**src/rtl/pipeline_hazard_controller_pkg.sv**
```systemverilog
`default_nettype none
// ============================================================================
// Module      : pipeline_hazard_controller_pkg
// Description : Shared constants and types for the pipeline hazard controller.
// Revision    : 1.0 - initial release
// ============================================================================
package pipeline_hazard_controller_pkg;

    localparam int REG_IDX_W                = 4;
    localparam int DEFAULT_SRAM_WAIT_CYCLES = 4;

    localparam logic [1:0] CTRL_IDLE = 2'd0;
    localparam logic [1:0] CTRL_WAIT = 2'd1;
    localparam logic [1:0] CTRL_DONE = 2'd2;

    typedef logic [REG_IDX_W-1:0] reg_idx_t;

endpackage
`default_nettype wire

```
**src/rtl/pipeline_hazard_controller_hazard_detect_unit.sv**
```systemverilog
`default_nettype none
// ============================================================================
// Module      : hazard_detect_unit
// Description : Combinational RAW hazard detection between ID and EXE/MEM.
// Revision    : 1.0 - initial release
// ============================================================================
module hazard_detect_unit
    import pipeline_hazard_controller_pkg::*;
(
    input  logic     enable_forwarding,
    input  reg_idx_t id_src1,
    input  reg_idx_t id_src2,
    input  logic     id_two_src,
    input  logic     id_uses_src1,
    input  reg_idx_t exe_dest,
    input  logic     exe_wb_en,
    input  logic     exe_mem_read,
    input  reg_idx_t mem_dest,
    input  logic     mem_wb_en,
    output logic     raw
);

    logic w_hit_exe;
    logic w_hit_mem;

    assign w_hit_exe = (id_uses_src1 & (id_src1 == exe_dest)) |
                       (id_two_src   & (id_src2 == exe_dest));
    assign w_hit_mem = (id_uses_src1 & (id_src1 == mem_dest)) |
                       (id_two_src   & (id_src2 == mem_dest));

    // With forwarding, only a load in EXE cannot supply its result in time.
    assign raw = enable_forwarding ? (exe_mem_read & w_hit_exe)
                                   : ((exe_wb_en & w_hit_exe) | (mem_wb_en & w_hit_mem));

endmodule
`default_nettype wire

```
**src/rtl/pipeline_hazard_controller.sv**
```systemverilog
`default_nettype none
// ============================================================================
// Module      : pipeline_hazard_controller
// Description : Freeze/flush/stall sequencing for the 5-stage core, with an
//               SRAM wait-state FSM. Optional HAZARD_PERF_COUNTERS_EN adds
//               stall/freeze/flush event counters.
// Revision    : 1.0 - initial release
// ============================================================================
module pipeline_hazard_controller
    import pipeline_hazard_controller_pkg::*;
#(
    parameter int SRAM_WAIT_CYCLES = DEFAULT_SRAM_WAIT_CYCLES,
    parameter int CNT_W            = 4
)(
    input  logic        clk,
    input  logic        rst,
`ifdef HAZARD_PERF_COUNTERS_EN
    input  logic        perf_clear,
    output logic [31:0] perf_stall_cnt,
    output logic [31:0] perf_freeze_cnt,
    output logic [31:0] perf_flush_cnt,
`endif
    input  logic        enable_forwarding,
    input  reg_idx_t    ID_src1,
    input  reg_idx_t    ID_src2,
    input  logic        ID_two_src,
    input  logic        ID_uses_src1,
    input  reg_idx_t    EXE_dest,
    input  logic        EXE_wb_en,
    input  logic        EXE_mem_read,
    input  reg_idx_t    MEM_dest,
    input  logic        MEM_wb_en,
    input  logic        MEM_mem_r_en,
    input  logic        MEM_mem_w_en,
    input  logic        EXE_branch_taken,
    output logic        freeze,
    output logic        hazard_stall,
    output logic        flush,
    output logic        mem_ready,
    output logic [1:0]  ctrl_state
);

    // The IDLE cycle is the first frozen cycle, so WAIT covers the remaining count.
    localparam logic [CNT_W-1:0] c_load =
        CNT_W'((SRAM_WAIT_CYCLES >= 2) ? (SRAM_WAIT_CYCLES - 2) : 0);

    logic [1:0]       r_state;
    logic [CNT_W-1:0] r_counter;
    logic [1:0]       w_next_state;
    logic [CNT_W-1:0] w_next_counter;
    logic             w_mem_req;
    logic             w_freeze;
    logic             w_raw;

    assign w_mem_req = MEM_mem_r_en | MEM_mem_w_en;

    always_comb begin
        w_next_state   = r_state;
        w_next_counter = r_counter;
        w_freeze       = 1'b0;
        case (r_state)
            CTRL_IDLE: begin
                if (w_mem_req) begin
                    w_freeze = 1'b1;
                    if (SRAM_WAIT_CYCLES == 1) begin
                        w_next_state = CTRL_DONE;
                    end else begin
                        w_next_counter = c_load;
                        w_next_state   = CTRL_WAIT;
                    end
                end
            end
            CTRL_WAIT: begin
                w_freeze = 1'b1;
                if (r_counter == '0) begin
                    w_next_state = CTRL_DONE;
                end else begin
                    w_next_counter = r_counter - CNT_W'(1);
                end
            end
            CTRL_DONE: w_next_state = CTRL_IDLE;
            default:   w_next_state = CTRL_IDLE;
        endcase
    end

    always_ff @(posedge clk) begin
        if (rst) begin
            r_state   <= CTRL_IDLE;
            r_counter <= '0;
        end else begin
            r_state   <= w_next_state;
            r_counter <= w_next_counter;
        end
    end

    hazard_detect_unit u_hazard_detect_unit (
        .enable_forwarding (enable_forwarding),
        .id_src1           (ID_src1),
        .id_src2           (ID_src2),
        .id_two_src        (ID_two_src),
        .id_uses_src1      (ID_uses_src1),
        .exe_dest          (EXE_dest),
        .exe_wb_en         (EXE_wb_en),
        .exe_mem_read      (EXE_mem_read),
        .mem_dest          (MEM_dest),
        .mem_wb_en         (MEM_wb_en),
        .raw               (w_raw)
    );

    // A branch held during a freeze flushes in the first unfrozen cycle.
    assign freeze       = w_freeze;
    assign flush        = EXE_branch_taken & ~w_freeze;
    assign hazard_stall = w_raw & ~w_freeze & ~flush;
    assign mem_ready    = (r_state == CTRL_DONE);
    assign ctrl_state   = r_state;

`ifdef HAZARD_PERF_COUNTERS_EN
    logic [31:0] r_stall_cnt;
    logic [31:0] r_freeze_cnt;
    logic [31:0] r_flush_cnt;

    always_ff @(posedge clk) begin
        if (rst || perf_clear) begin
            r_stall_cnt  <= '0;
            r_freeze_cnt <= '0;
            r_flush_cnt  <= '0;
        end else begin
            if (hazard_stall && (r_stall_cnt != '1))  r_stall_cnt  <= r_stall_cnt + 32'd1;
            if (w_freeze && (r_freeze_cnt != '1))     r_freeze_cnt <= r_freeze_cnt + 32'd1;
            if (flush && (r_flush_cnt != '1))         r_flush_cnt  <= r_flush_cnt + 32'd1;
        end
    end

    assign perf_stall_cnt  = r_stall_cnt;
    assign perf_freeze_cnt = r_freeze_cnt;
    assign perf_flush_cnt  = r_flush_cnt;
`endif

endmodule
`default_nettype wire

```
**config.mk**
```make
export PLATFORM = asap7
export DESIGN_NAME = pipeline_hazard_controller
export DESIGN_NICKNAME = d
export VERILOG_FILES = /design/src/rtl/pipeline_hazard_controller_pkg.sv /design/src/rtl/pipeline_hazard_controller_hazard_detect_unit.sv /design/src/rtl/pipeline_hazard_controller.sv
export SDC_FILE = /design/constraint.sdc
export NUM_CORES = 1
export LEC_CHECK = 0
export ABC_CLOCK_PERIOD_IN_PS = 160
export BUFFER_PORTS_ARGS = -buffer_cell BUFx2_ASAP7_75t_R
export CAP_MARGIN = 5
export CORE_MARGIN = 1
export CORE_UTILIZATION = 35
export CORNER = BC
export CTS_BUF_LIST = BUFx4_ASAP7_75t_R BUFx8_ASAP7_75t_R
export CTS_CLUSTER_DIAMETER = 20
export DETAILED_ROUTE_END_ITERATION = 6
export GPL_TIMING_DRIVEN = 0
export PLACE_DENSITY = 0.76
export SETUP_SLACK_MARGIN = 40.0
export SLEW_MARGIN = 0
export SYNTH_ARGS = -nofsm -noshare
export SYNTH_HDL_FRONTEND = slang
export SYNTH_SLANG_ARGS = --single-unit
```
**constraint.sdc**
```tcl
# times in ps, capacitances in fF
create_clock -name clk -period 160 [get_ports clk]
set_input_delay 40 -clock clk [delete_from_list [all_inputs] [get_ports clk]]
set_output_delay 40 -clock clk [all_outputs]
set_load 2 [all_outputs]
```
# After elaboration in Yosys (flattened, before gate mapping)
# Index checks and enable logic that the tools add are counted.
# totals
ff_bits,6
inputBits,27
output_inout_bits,6
wordCells,42
# op_classes
addsub,1
eq_ne,9
muxes,9
n_bitwise,16
n_reduce_logical,5
# op_table
operator,n
== test 4 bit,4
bitwise AND 1 bit,10
two-way mux 4 bit,2
case mux 4 bit (2 select lines),1
!= test 2 bit (second input constant),3
zero test 4 bit,1
two-way mux 2 bit,2
OR 1 bit,4
case mux 2 bit (2 select lines),1
subtractor 4 x 1 -> 4 bit (second input constant),1
AND reduction 3 bit,1
== test 2 x 1 -> 1 bit (second input constant),1
== test 2 bit (second input constant),1
zero test 2 bit,1
two-way mux 1 bit,2
inverter 1 bit,2
case mux 1 bit (2 select lines),1
AND reduction 2 bit,1
nonzero test 2 bit,1

# Logic depth before layout (Yosys ltp)
# Gate-level depths: netlist of run 1.
# logic_depth
ltp_word,8
ltp_mapped,5
depth_no_buf,5

# Hierarchy
# From an unflattened synthesis of run 1, not the netlist that was laid out.
# hier_totals
hier_cells,64
area_unflattened_um2,8.194
# by_module_without_submodules
mod,instances,cells_per_inst,area_each_um2,seq_area_each_um2
pipeline_hazard_controller,1,39,4.666,1.750
hazard_detect_unit,1,25,3.528,0.000

# Least setup slack after synthesis of run 1
# Ideal clock, no wire load.
# synth_path
path_type,input port to output port
startpoint,input ID_src1[2]
endpoint,output hazard_stall
arrival_ps,127.3
required_time_ps,120.0
path_slack_ps,-7.3
stages,4
path_buffers,0
cell_sequence,XNOR2x2 > AND5x1 > OA211x2 > OA211x2
# synth_between
elab_chain_len,8
elab_cells_between_ends,13
classes_between,2 x eq/ne; 1 x mux; 10 x bitwise
# synth_lines
element,line,rtl
from (decl),pipeline_hazard_controller.sv:24,"input reg_idx_t ID_src1,"
"== test 4 bit, on equally long branches","pipeline_hazard_controller_hazard_detect_unit.sv:26, pipeline_hazard_controller_hazard_detect_unit.sv:28",
"bitwise AND 1 bit, on equally long branches","pipeline_hazard_controller_hazard_detect_unit.sv:26, pipeline_hazard_controller_hazard_detect_unit.sv:28",
"OR 1 bit, on equally long branches","pipeline_hazard_controller_hazard_detect_unit.sv:26, pipeline_hazard_controller_hazard_detect_unit.sv:28",
bitwise AND 1 bit,pipeline_hazard_controller_hazard_detect_unit.sv:33,: ((exe_wb_en & w_hit_exe) | (mem_wb_en & w_hit_mem));
OR 1 bit,pipeline_hazard_controller_hazard_detect_unit.sv:33,
two-way mux 1 bit *,pipeline_hazard_controller_hazard_detect_unit.sv:32,assign raw = enable_forwarding ? (exe_mem_read & w_hit_exe)
bitwise AND 1 bit * (2 in series),pipeline_hazard_controller.sv:113,assign hazard_stall = w_raw & ~w_freeze & ~flush;
to (decl),pipeline_hazard_controller.sv:37,"output logic hazard_stall,"
# Every way passes the cells marked *; elsewhere a longest branch is shown, timed or not.

# Worst setup path in the final report of run 1
# layout_path
startpoint,input ID_src1[1]
endpoint,output hazard_stall
# Same word-level chain as after synthesis.

==> results of run 1 <==
[where the power goes]
group	switching (uW)	internal, uW	total [uW]
logic	58.6	110	168
registers	8.01	67.7	75.7
clock network	23.5	59.1	82.5
total	90.1	237	327
[layout by cell type, fill, tap and decap left out, types with 2 or more instances in the layout]
master	synthesis	final
AND2x4	0	2
BUFx4	0	4
BUFx4f	0	3
OR4x1	2	2
OA211x2	7	7
INVx5	1	2
AND3x1	2	2
OAI21x1	2	2
XNOR2x2	16	16
DFFHQNx1	6	4
BUFx3	0	14
AND2x2	4	2
AND4x2	2	2
BUFx6f	1	18
DFFHQNx2	0	2
INVx1	7	6
BUFx2	0	11
AND5x1	4	4
[routing by layer]
metal,part of all wire [%],vias up,routed length [um]
M5,8.3,0,17
M6,0,0,0
M4,9.2,21,19
M7,0,-,0
M1,-,318,-
M2,32,387,66
M3,50,52,103
[flip-flops by register name, indices dropped and copies added (netlist names)]
name / cells
r_counter: 4
ctrl_state: 2
[area by class of cell]
class / instances / area [sq um] / share of cell area (%)
buffer: 1 / 0.146 / 0.989
clock buffer: 4 / 0.408 / 2.77
inverter: 9 / 0.554 / 3.76
multi-input combinational: 47 / 6.01 / 40.8
sequential: 6 / 1.78 / 12.1
tap: 34 / 0.991 / 6.73
timing repair buffer: 45 / 4.86 / 32.9
[repair_timing]
item                       CTS  global route
setup endpoints to repair   10            11
pin swaps                   19            17
setup buffers                9             4
gates resized for setup     45            13
[worst max-delay path: stages]
cell	delay, ps
BUFx6f	10
XNOR2x2	20
AND5x1	29
OA211x2	20
OA211x2	18
BUFx3	13
[worst max-delay path by stage]
stage,end,start,depth (start not counted)
6_report,hazard_stall,ID_src1[1],6
5_1_grt,hazard_stall,MEM_dest[2],6
4_1_cts,hazard_stall,MEM_dest[0],6
3_5_place_dp,hazard_stall,ID_src1[2],6
3_3_place_gp,hazard_stall,ID_src1[2],6
2_1_floorplan,hazard_stall,ID_src1[2],4
[logic make-up after synthesis]
group / Yosys count / share of synthesized area [%]
flip-flops: 6 / 21.3
AND/OR/NAND/NOR: 20 / 24.6
AO/OA/AOI/OAI: 11 / 15.1
XOR/XNOR: 16 / 31.2
buffers and inverters: 10 / 7.80
[per-stage QoR]
stage	total power, uW	TNS, ps
3_5_place_dp	193	-40.9
2_1_floorplan	161	-7.31
5_1_grt	335	-94.0
3_3_place_gp	191	-41.1
6_report	327	-79.9
4_1_cts	309	-70.6
==> run metrics, run 1 <==
clk buf depth 2; htree depth 1; violated checks negative setup slack; Rows 17; Hold WC Path Type in2reg; non-filler instance count after layout 146; Top Ports 33; hold path start rst; routability cong. around 0.48; largest cells by area after synthesis XNOR2x2 31%, DFFHQNx1 21%, OA211x2 9.9%; R2R Path End r_counter[1]; top cell type's share of synthesized area 31.2%; Seq cells post-synth 6; status complete, but fails checks; initial cell density of the core between 30% and 40%; Worst Skew 1.18 ps; synth cell count leaders 16 x XNOR2x2, 7 x INVx1, 7 x OA211x2, 6 x DFFHQNx1; ANT cells 0; Arrival @ worst endpoint ~150 ps; fin area 14.7 sq um; leakage 0.0119 uW; sequential-to-total area share from yosys stat about a fifth; M3 Use GR around an eighth; startpoint types input pin; Die Ht 6.85 um; GRT Util Overall under 10%; Place WS -36.3 ps; R2R depth 8; crit path time final around 190 ps; critical path class in2out; count of different cell masters after synthesis 20; GR peak layer M3; synth-to-layout area growth 79.3%; dpl cell area 11.7 sq um; Syn Nets 90; count leader, synth XNOR2x2; Slew HR 87.7%; Worst-Margin Slew 39.3 ps; Clock Latency Late Sink approximately 34 ps; worst-path fanout max 2; Synth area leader XNOR2x2; clock transition at the registers of the reported paths 10 ps; Final nets 140; top_reg_cell synth DFFHQNx1; clk sinks 6; Slew Limit Fails 0; final wirelength between 200 and 250 um; Placed Cells ~130; Root Driver BUFx4; sink of the worst hold path r_counter[2]; via count ~800; hold path cells 2; vias in the first global route ~850; core region area between 20 and 25 sq um; PortBufs 32; VDD IR max ~7.7 mV; Die Wd a little under 7 um; M4 usage under 10%; global routing usage on M2 about 9%; DRT antenna net count 0; first-pass GRT wire length ~340 um; detailed-route DRC error count 0; # fillers approximately 110; Final Hold Vio Count 0; RSZ-0062 raised after global routing yes; yosys warns 1; final core occ between 60% and 70%; DR pass1 iterations 2; wire per inst 1.41 um; die area approximately 47 sq um; RR Startpoint ctrl_state[0]; Iteration-0 DRC Markers 3; PwrDens between 20000 and 25000 nW/um^2; Setup violations, final 6; Avg Vias per Cell roughly 5.3; Post-Syn Instances 63; hold_buf cts 0; Max Clock Freq 5260 MHz; R2R Setup Slk -6 ps; hpwl dp approximately 160 um; Max Cap Viol 0; CP endpoint kind primary output; Congestion Overflow GR 0; proportion of layout cells with a drive suffix above 1 77.7%; final period utilization 119%; largest net degree at the start of global routing 8; Min Hold Slack roughly 14 ps; worst setup margin -30.1 ps; synthesized area per cell 0.131 sq um; Mapped Area between 8 and 9 sq um; Crit path required time 120 ps; CTS tree done; CTS Buf Count 3; post-synthesis async set-or-reset flop share 0%
No activity file was read; power rests on OpenSTA's default activity.
==> run 2, diff against run 1 <==
--- a/config.mk
+++ b/config.mk
@@ -9,13 +9,13 @@
 export BUFFER_PORTS_ARGS = -buffer_cell BUFx2_ASAP7_75t_R
 export CAP_MARGIN = 5
 export CORE_MARGIN = 1
-export CORE_UTILIZATION = 35
+export CORE_UTILIZATION = 43
 export CORNER = BC
 export CTS_BUF_LIST = BUFx4_ASAP7_75t_R BUFx8_ASAP7_75t_R
 export CTS_CLUSTER_DIAMETER = 20
 export DETAILED_ROUTE_END_ITERATION = 6
 export GPL_TIMING_DRIVEN = 0
-export PLACE_DENSITY = 0.76
+export PLACE_DENSITY = 0.88
 export SETUP_SLACK_MARGIN = 40.0
 export SLEW_MARGIN = 0
 export SYNTH_ARGS = -nofsm -noshare
==> run 2 against run 1 <==
The run still ends with negative setup slack unresolved. Cell area is 0.30% lower. Via count rose by 0.13%. Flip-flop and latch count did not move. Power fell by 3.5%. Register-to-register slack gained 3 ps. Worst hold slack better by 1.9 ps. Core utilization rose by 17 points. First-iteration DRC count increased by 130%. Maximum frequency is 0.65% lower. Critical path type unchanged.
==> run metrics, run 2 (same netlist as run 1, synthesis figures left out) <==
clk sinks 6 (unchanged); CTS tree done; proportion of layout cells with a drive suffix above 1 77.3% (-0.41 points); core region area 17.5 sq um (-21%); vias in the first global route 860 (+1.4%); ANT cells 0 (unchanged); Critical Path End hazard_stall; crit path max-delay cell type AND5x1; Reg power frac 24.0% (+0.8 points); Avg Vias per Cell 5.56 (+4.4%); final period utilization 120% (+0.77 points); Worst-Margin Slew 40.0 ps (+0.695 ps); Die Wd 6.37 um (-6.9%); R2R Setup Slk -3 ps (+3 ps); worst setup margin -31.3 ps (-1.24 ps); CTS Buf Count 3 (unchanged); leakage 0.0119 uW (-0.77%); critical path class in2out; Gate power share 54.9% (+3.3 points); clock transition at the registers of the reported paths 8 ps (about the same); synth-to-layout area growth 78.7%; Die Ht 6.37 um (-6.9%); Clk network pwr share 21.0% (-4.3 points); Crit path required time 120 ps (about the same); commonest non-fill, non-tap cell in the layout XNOR2x2; M4 WL 25 um (+32%); hpwl dp 159 um (+0.50%); hold_buf cts 0 (unchanged); status complete, but fails checks; violated checks negative setup slack; cell mode on critical path BUFx3; routability cong. 0.479 (-1.2%); DR pass1 iterations 3 (+1); switching pwr 90.0 uW (about the same); initial cell density of the core 47.0% (+9.7 points); switch share 28.6% (+0.99 points); final core occ 84.0% (+17 points); highest-count cells in the layout ignoring fill and taps 16 x XNOR2x2, 15 x BUFx6f, 14 x BUFx3, 10 x BUFx2, 7 x OA211x2; Top Ports 33 (unchanged); final wirelength 234 um (+14%); R2R Path End r_counter[1]; Clock Latency Late Sink 34 ps (about the same); Final Hold Vio Count 0 (unchanged); via count 779 (+0.13%); number of flip-flops in the largest register 4 (unchanged); Iteration-0 DRC Markers 7 (+4); PwrDens 21400 nW/um^2 (-3.3%); Final nets 139 (-0.71%); Worst Skew 0.951 ps (-0.228 ps); crit path time final 191 ps (+1.24 ps); Max Clock Freq 5230 MHz (-0.65%); VDD IR max 6.27 mV (-19%); Congestion Overflow GR 0 (unchanged); Max Cap Viol 0 (unchanged); Largest Register r_counter; RSZ-0062 raised after global routing yes; detailed-route DRC error count 0 (unchanged); Critical path origin EXE_dest[2]; Setup violations, final 6 (unchanged); htree depth 1 (unchanged); Hold WC Path Type in2reg; crit path cell chain BUFx3 > XNOR2x2 > AND5x1 > OA21x2 > OA211x2 > BUFx3; Arrival @ worst endpoint 151 ps (about the same); Root Driver BUFx4; CP endpoint kind primary output; Slew HR 87.5% (-0.22 points); Slew Limit Fails 0 (unchanged); die area 40.6 sq um (-13%); Place WS -36.0 ps (+0.311 ps); highest cell delay on the worst timing path 30 ps (about the same); GRT Util Overall 6.96% (+1.4 points); # fillers 66 (-38%); RR Startpoint ctrl_state[0]; startpoint types input pin; worst-path fanout max 2 (unchanged); clk buf depth 2 (unchanged); dpl cell area 11.6 sq um (-1.0%); R2R depth 8 (unchanged); PortBufs 32 (unchanged); largest net degree at the start of global routing 8 (unchanged); fin area 14.7 sq um (-0.30%); Rows 15 (-2); wire per inst 1.67 um (+18%); DR WL M3 119 um (+16%); first-pass GRT wire length 356 um (+5.0%); wl on M2 68 um (+3.0%); DRT antenna net count 0 (unchanged); internal power 225 uW (-4.9%)
run 2: changes by cell type in the layout (fill, tap and decap cells not counted):
| cell | delta |
|---|---|
| BUFx6f | -3 |
| BUFx12f | +2 |
| AND2x2 | -1 |
| AND2x4 | +1 |
| BUFx2 | -1 |
| BUFx4 | -1 |
| BUFx4f | +1 |
| INVx4 | +1 |
| INVx5 | -1 |
run 2: layout make-up:
| cell class | count | area [sq um] | area share [%] |
|---|---|---|---|
| Buffer | 1 | 0.146 | 0.992 |
| Clock buffer | 3 | 0.306 | 2.08 |
| Inverter | 9 | 0.539 | 3.67 |
| Multi-Input combinational cell | 47 | 6.07 | 41.3 |
| Sequential cell | 6 | 1.78 | 12.1 |
| Tap cell | 30 | 0.875 | 5.95 |
| Timing Repair Buffer | 44 | 4.99 | 33.9 |
run 2: timing repair:
| action | CTS | global route |
|---|---|---|
| gates resized for setup | 47 | 13 |
| pin swaps | 19 | 10 |
| setup buffers | 7 | 5 |
| endpoints found under the setup margin | 9 | 12 |
run 2: routing by layer:
layer  up-vias  track usage, %  part of all wire, %
M7           -               0                    0
M6           0               0                    0
M3          62            14.5                   51
M4          18            3.27                   11
M5           0            5.42                  9.0
M2         384            11.1                   29
M1         315               -                    -
run 2: worst min-delay path by stage:
stage | start | to | slack (ps) | cells after the start
CTS | rst | r_counter[2] | 15 | 2
global route | rst | r_counter[2] | 16 | 2
finish | rst | r_counter[2] | 16 | 2
global placement | rst | r_counter[2] | 48 | 2
floorplan | rst | r_counter[2] | 35 | 1
detailed placement | rst | r_counter[2] | 48 | 2
run 2: through the flow:
step	power [uW]	instances	setup TNS [ps]	hold WS, ps
floorplan	161	63	-7.31	35.2
global placement	191	125	-38.5	48.0
detailed placement	192	125	-39.0	48.2
CTS	290	135	-73.8	14.5
global route	324	140	-104	15.7
finish	315	140	-86.7	15.8
run 2: power groups by stage:
stage               Clock, uW  Sequential (uW)  Combinational (uW)
CTS                      64.5             75.6                 150
finish                   66.3             75.8                 173
detailed placement          0             79.0                 113
global route             69.3             76.0                 178
floorplan                   0             78.1                82.7
global placement            0             78.8                 112
run 2: worst max-delay path: cells and delay by family:
family	cells	cell delay, ps
buffers and inverters	2	25
xor gates and xnor gates	1	20
and+or+nand+nor	1	30
AOI/OAI and AO/OA	2	36
